--- src/rtl/mips_exec_sequencer.sv ---
// mips_exec_sequencer: multi-cycle controller for the MIPS single-instruction
// datapath. Owns the 32x32 register file and sequences one instruction per
// IDLE -> DECODE -> EXEC -> WB pass against an external combinational ALU.
// Ports:
//   clk, rst_n                 clock, async active-low reset
//   instr_valid/instr_ready    instruction handshake (ready only in IDLE)
//   instr                      R/I-type instruction word
//   alu_a, alu_b               registered operands (rs; rt or sext imm16)
//   alu_funct/opcode/shamt     fields of the captured instruction
//   alu_result                 combinational ALU output
//   result, result_valid       registered result, one-cycle pulse in WB
//   err_illegal_dst, err_clr   sticky illegal-destination flag and its clear
//   busy                       high outside IDLE
//   instr_count                completed-instruction counter (wraps)
//   dbg_we/dbg_addr/dbg_wdata  register-file preload port, honoured in IDLE
module mips_exec_sequencer #(
  parameter int CNT_W = 16
) (
  input  logic             clk,
  input  logic             rst_n,
  input  logic             instr_valid,
  output logic             instr_ready,
  input  logic [31:0]      instr,
  output logic [31:0]      alu_a,
  output logic [31:0]      alu_b,
  output logic [5:0]       alu_funct,
  output logic [5:0]       alu_opcode,
  output logic [4:0]       alu_shamt,
  input  logic [31:0]      alu_result,
  output logic [31:0]      result,
  output logic             result_valid,
  output logic             err_illegal_dst,
  input  logic             err_clr,
  output logic             busy,
  output logic [CNT_W-1:0] instr_count,
  input  logic             dbg_we,
  input  logic [4:0]       dbg_addr,
  input  logic [31:0]      dbg_wdata
);

  typedef enum logic [1:0] {IDLE, DECODE, EXEC, WB} state_t;

  state_t            state;
  logic [31:0]       instr_q;
  logic [31:0][31:0] rf;        // rf[0] is never written, so it reads 0
  logic [4:0]        dst_q;
  logic              illegal_q;

  logic        r_type;
  logic [4:0]  rs, rt, rd, dst;
  logic [31:0] rs_val, rt_val, imm_sext;

  assign r_type   = (instr_q[31:26] == 6'd0);
  assign rs       = instr_q[25:21];
  assign rt       = instr_q[20:16];
  assign rd       = instr_q[15:11];
  assign dst      = r_type ? rd : rt;
  assign imm_sext = {{16{instr_q[15]}}, instr_q[15:0]};
  assign rs_val   = (rs == 5'd0) ? 32'd0 : rf[rs];
  assign rt_val   = (rt == 5'd0) ? 32'd0 : rf[rt];

  // ALU control comes straight from the captured word; it is stable from
  // DECODE onward because instr_q only loads in IDLE.
  assign alu_funct  = instr_q[5:0];
  assign alu_opcode = instr_q[31:26];
  assign alu_shamt  = instr_q[10:6];

  always_ff @(posedge clk or negedge rst_n) begin
    if (!rst_n) begin
      state           <= IDLE;
      instr_q         <= '0;
      rf              <= '0;
      dst_q           <= '0;
      illegal_q       <= 1'b0;
      alu_a           <= '0;
      alu_b           <= '0;
      result          <= '0;
      result_valid    <= 1'b0;
      err_illegal_dst <= 1'b0;
      instr_count     <= '0;
      instr_ready     <= 1'b1;
      busy            <= 1'b0;
    end else begin
      // Clear first so a same-edge error set below takes priority.
      if (err_clr) err_illegal_dst <= 1'b0;
      case (state)
        IDLE: begin
          // Preload and acceptance may share an edge; operands are read in
          // DECODE, so the new instruction sees the preloaded value.
          if (dbg_we && dbg_addr != 5'd0) rf[dbg_addr] <= dbg_wdata;
          if (instr_valid) begin
            instr_q     <= instr;
            instr_ready <= 1'b0;
            busy        <= 1'b1;
            state       <= DECODE;
          end
        end
        DECODE: begin
          alu_a     <= rs_val;
          alu_b     <= r_type ? rt_val : imm_sext;
          dst_q     <= dst;
          // $0 is hardwired, $26/$27 are reserved for the kernel.
          illegal_q <= (dst == 5'd0) || (dst == 5'd26) || (dst == 5'd27);
          state     <= EXEC;
        end
        EXEC: begin
          result       <= alu_result;
          result_valid <= 1'b1;
          if (illegal_q) err_illegal_dst <= 1'b1;
          else           rf[dst_q]       <= alu_result;
          instr_count  <= instr_count + 1'b1;
          state        <= WB;
        end
        WB: begin
          result_valid <= 1'b0;
          instr_ready  <= 1'b1;
          busy         <= 1'b0;
          state        <= IDLE;
        end
        default: state <= IDLE;
      endcase
    end
  end

endmodule
--- config.mk ---
export PLATFORM = ihp-sg13g2
export DESIGN_NAME = mips_exec_sequencer
export DESIGN_NICKNAME = d
export VERILOG_FILES = /design/src/rtl/mips_exec_sequencer.sv
export SDC_FILE = /design/constraint.sdc
export NUM_CORES = 2
export LEC_CHECK = 0
export ABC_AREA = 1
export BUFFER_PORTS_ARGS = -buffer_cell sg13g2_buf_4
export CAP_MARGIN = 20
export CORE_MARGIN = 30
export CORE_UTILIZATION = 42
export CTS_BUF_LIST = sg13g2_buf_4 sg13g2_buf_8 sg13g2_buf_16
export CTS_CLUSTER_DIAMETER = 80
export CTS_CLUSTER_SIZE = 5
export DETAILED_ROUTE_END_ITERATION = 10
export PLACE_DENSITY = 0.59
export RECOVER_POWER = 100
export SLEW_MARGIN = 20
export SYNTH_ARGS = -nofsm -noshare
export SYNTH_HDL_FRONTEND = slang
export SYNTH_SLANG_ARGS = --single-unit
--- constraint.sdc ---
create_clock -name clk -period 1.31 [get_ports clk]
set_input_delay 0.1965 -clock clk [delete_from_list [all_inputs] [get_ports clk]]
set_output_delay 0.1965 -clock clk [all_outputs]
set_load 0.05 [all_outputs]
==> results.yml <==
status:
  status: "complete, but fails checks"
  violations: "max-fanout violations, negative setup slack"
logic_synthesis:
  syn_nets: 9629
  synth.distinct_cells: 30
  syn_area_um2: 132000
  netlist_top_cells_area: "dfrbpq_1, o21ai_1, a22oi_1"
  yosysSeqAreaShare: 0.438
  synthesis.instances: 9523
  synth_largest_area_cell: "dfrbpq_1"
  synth-seq-cells: 1180
  synth_flop_cell: "dfrbpq_1"
  synth_top_cell_area_share: 0.438
  yosysWarnings: 1
  syn_avg_cell_area_um2: 13.8
cells_and_area:
  layout.cells.most_common_list: "o21ai_1, nand2_1, buf_1"
  area_delta_synth_final_pct: 42.6
  fillerInstances: 16000
  nets: 12000
  multi_input_area_um2: 60600
  drive_gt1_frac: 0.214
  register_area_um2: 57800
  layout_commonest_cell: "o21ai_1"
worst_setup_path:
  slowest_stage: "nand3_1"
  startpoint_type: "flip-flop"
  critical_path_required_ns: 1.62
  path_class: "flip-flop to flip-flop"
  max_stage_delay_ns: 0.24
  crit_path_max_fanout: 7
  critPathBufInv: 4
  crit_path_cell_trace: "buf_8 -> buf_8 -> buf_2 -> a21oi_2 -> o21ai_1 -> nand3_1 -> nand3_1 -> a21o_1 -> nand3_1 -> buf_8 -> a22oi_1"
  cp_top_family: "simple AND/OR/NAND/NOR gates"
  cp.arrival_ns: 2.10
  end_kind: "flip-flop"
timing:
  max_slew_margin: 0.795
  setup_violations: 1472
  min_period_ns: 1.79
  fanout_violations: 1
  clock_skew_ns: 0.0139
  worst_pin_slew_ns: 0.513
  min_period_over_period: 1.36
  worst_slack_ns: -0.477
  fmax_ghz: 0.560
  finalSetupTns_ns: -319.55
  finalHoldViolCount: 0
  hold_slack_ns: 0.127
  final_max_slew_viol_count: 0
  rsz0062_at_grt: "yes"
clock_network:
  cts_root_buf: "buf_16"
  cts_made_buffers: 319
  clk_pin_slew_ns: 0.02
  clock_path_buffers: 4
  cts_tree: "done"
  htree_num_levels: 6
  cts.sinks: 1180
  clk_latency_ns: 0.45
global_routing:
  grt_pass1_wl_mm: 725
  grt_pass1_vias: 82100
  grt_start_max_net_pins: 17
  grt-ovfl-total: 0
  antenna_found_initial: 5
  grt.total_usage: 0.168
worst_hold_path:
  min_path_type: "primary input to flip-flop"
die:
  core_um2: 313000
  floorplan.initialDensity: 0.421
  num_rows: 148
  ios: 239
  die_area_um2: 385000
  nWellTaps: 0
  die_x_um: 620
  die_y_um: 620
routing:
  vias: 89500
  ant_nets: 0
  drt-metal2-wl_mm: 215
  wl_metal4_mm: 66.9
  route.metal3.wl_mm: 240
  drc: 0
  wire_per_inst_um: 44.3
  first_pass_iters: 6
  via_per_inst: 7.49
  drt_iter0_drc: 9403
  wl_mm: 530
pwr:
  power.density_nw_per_um2: 999
  p_leak_uw: 9.65
  peakVddDrop_v: 0.0307
run:
  drv_cap: 0
place:
  dp_slack_ns: -0.885
  io_buffer_count: 238
  gp_congestion: 0.615
  post-dp-hpwl_mm: 414
[cells by family after synthesis]
| kind of cell | synth area share |
|---|---|
| DFF | 0.438 |
| AOI/OAI and AO/OA | 0.283 |
| muxes | 0.00619 |
| xor gates and xnor gates | 0.00110 |
| and+or+nand+nor | 0.163 |
| buffers and inverters | 0.108 |
[worst paths after layout]
path | start | slack [ns] | depth (start not counted) | endpoint
max | instr_q[16] | -0.48 | 11 | alu_b[22]
min | instr[16] | 0.13 | 4 | instr_q[16]
max reg2reg | instr_q[16] | -0.48 | 11 | alu_b[22]
min reg2reg | rf[104] | 0.28 | 2 | rf[104]
max in group asynchronous | rst_n | -0.13 | 5 | rf[623]
min in group asynchronous | rst_n | 0.34 | 2 | rf[435]
[report_power, final]
part | switching [uW] | internal (uW) | total [uW]
sequential | 2930 | 55000 | 58000
combinational | 44800 | 32400 | 77200
clock | 15400 | 37400 | 52800
total | 63100 | 125000 | 188000
[per-stage QoR]
step                 util  total power (uW)  instances  cell area [um^2]
floorplan               -             86400       9523            132000
global placement    0.520            126000      11400            163000
detailed placement  0.520            127000      11400            163000
CTS                 0.590            183000      11900            185000
global route        0.601            193000      12000            188000
finish              0.601            188000      12000            188000
[tightest hold or removal path, stage by stage]
cell,delay (ns)
buf_4,0.06
nor2_1,0.07
a21oi_1,0.10
buf_8,0.11
[layout make-up]
type | count | share of cell area
multi-input cells | 6576 | 0.322
flip-flops and latches | 1180 | 0.307
repair buffers | 3274 | 0.271
clock buffers | 338 | 0.0814
inverters | 579 | 0.0176
clock inverters | 5 | 0.000164
diodes | 1 | 0.0000289
[cell usage after synthesis, types with 18 or more instances]
library cell / n
buf_4: 205
inv_1: 542
nand2b_1: 196
mux2_1: 45
buf_2: 423
nor3_1: 64
inv_2: 37
nor2_1: 278
buf_1: 554
a21oi_1: 806
nand3_1: 627
a21o_1: 30
nand3b_1: 18
nor2b_1: 48
dfrbpq_1: 1180
a221oi_1: 124
a22oi_1: 1046
nand2_1: 1417
o21ai_1: 1822
[registers in the layout, summed over array words and instances, names as in the netlist]
name,flops
rf,1024
alu_a,32
alu_b,32
instr_q,32
result,32
instr_count,16
dst_q,5
state,2
busy,1
err_illegal_dst,1
illegal_q,1
instr_ready,1
result_valid,1
[routing by layer]
metal   track usage  vias to the layer above  part of all wire
Metal5      0.00609                        -             0.015
Metal4       0.0308                      459              0.13
Metal3        0.280                     7242              0.45
Metal2        0.365                    42500              0.41
Metal1            -                    39300                 -
[repair_timing]
item	4_1_cts	5_1_grt
endpoints found under the setup margin	1142	1157
hold buffers	61	0
pin swaps	237	242
hold endpoints to repair	100	0
gates resized for setup	482	475
setup buffers	106	90
cloned	0	0
No activity file was read; power rests on OpenSTA's default activity.
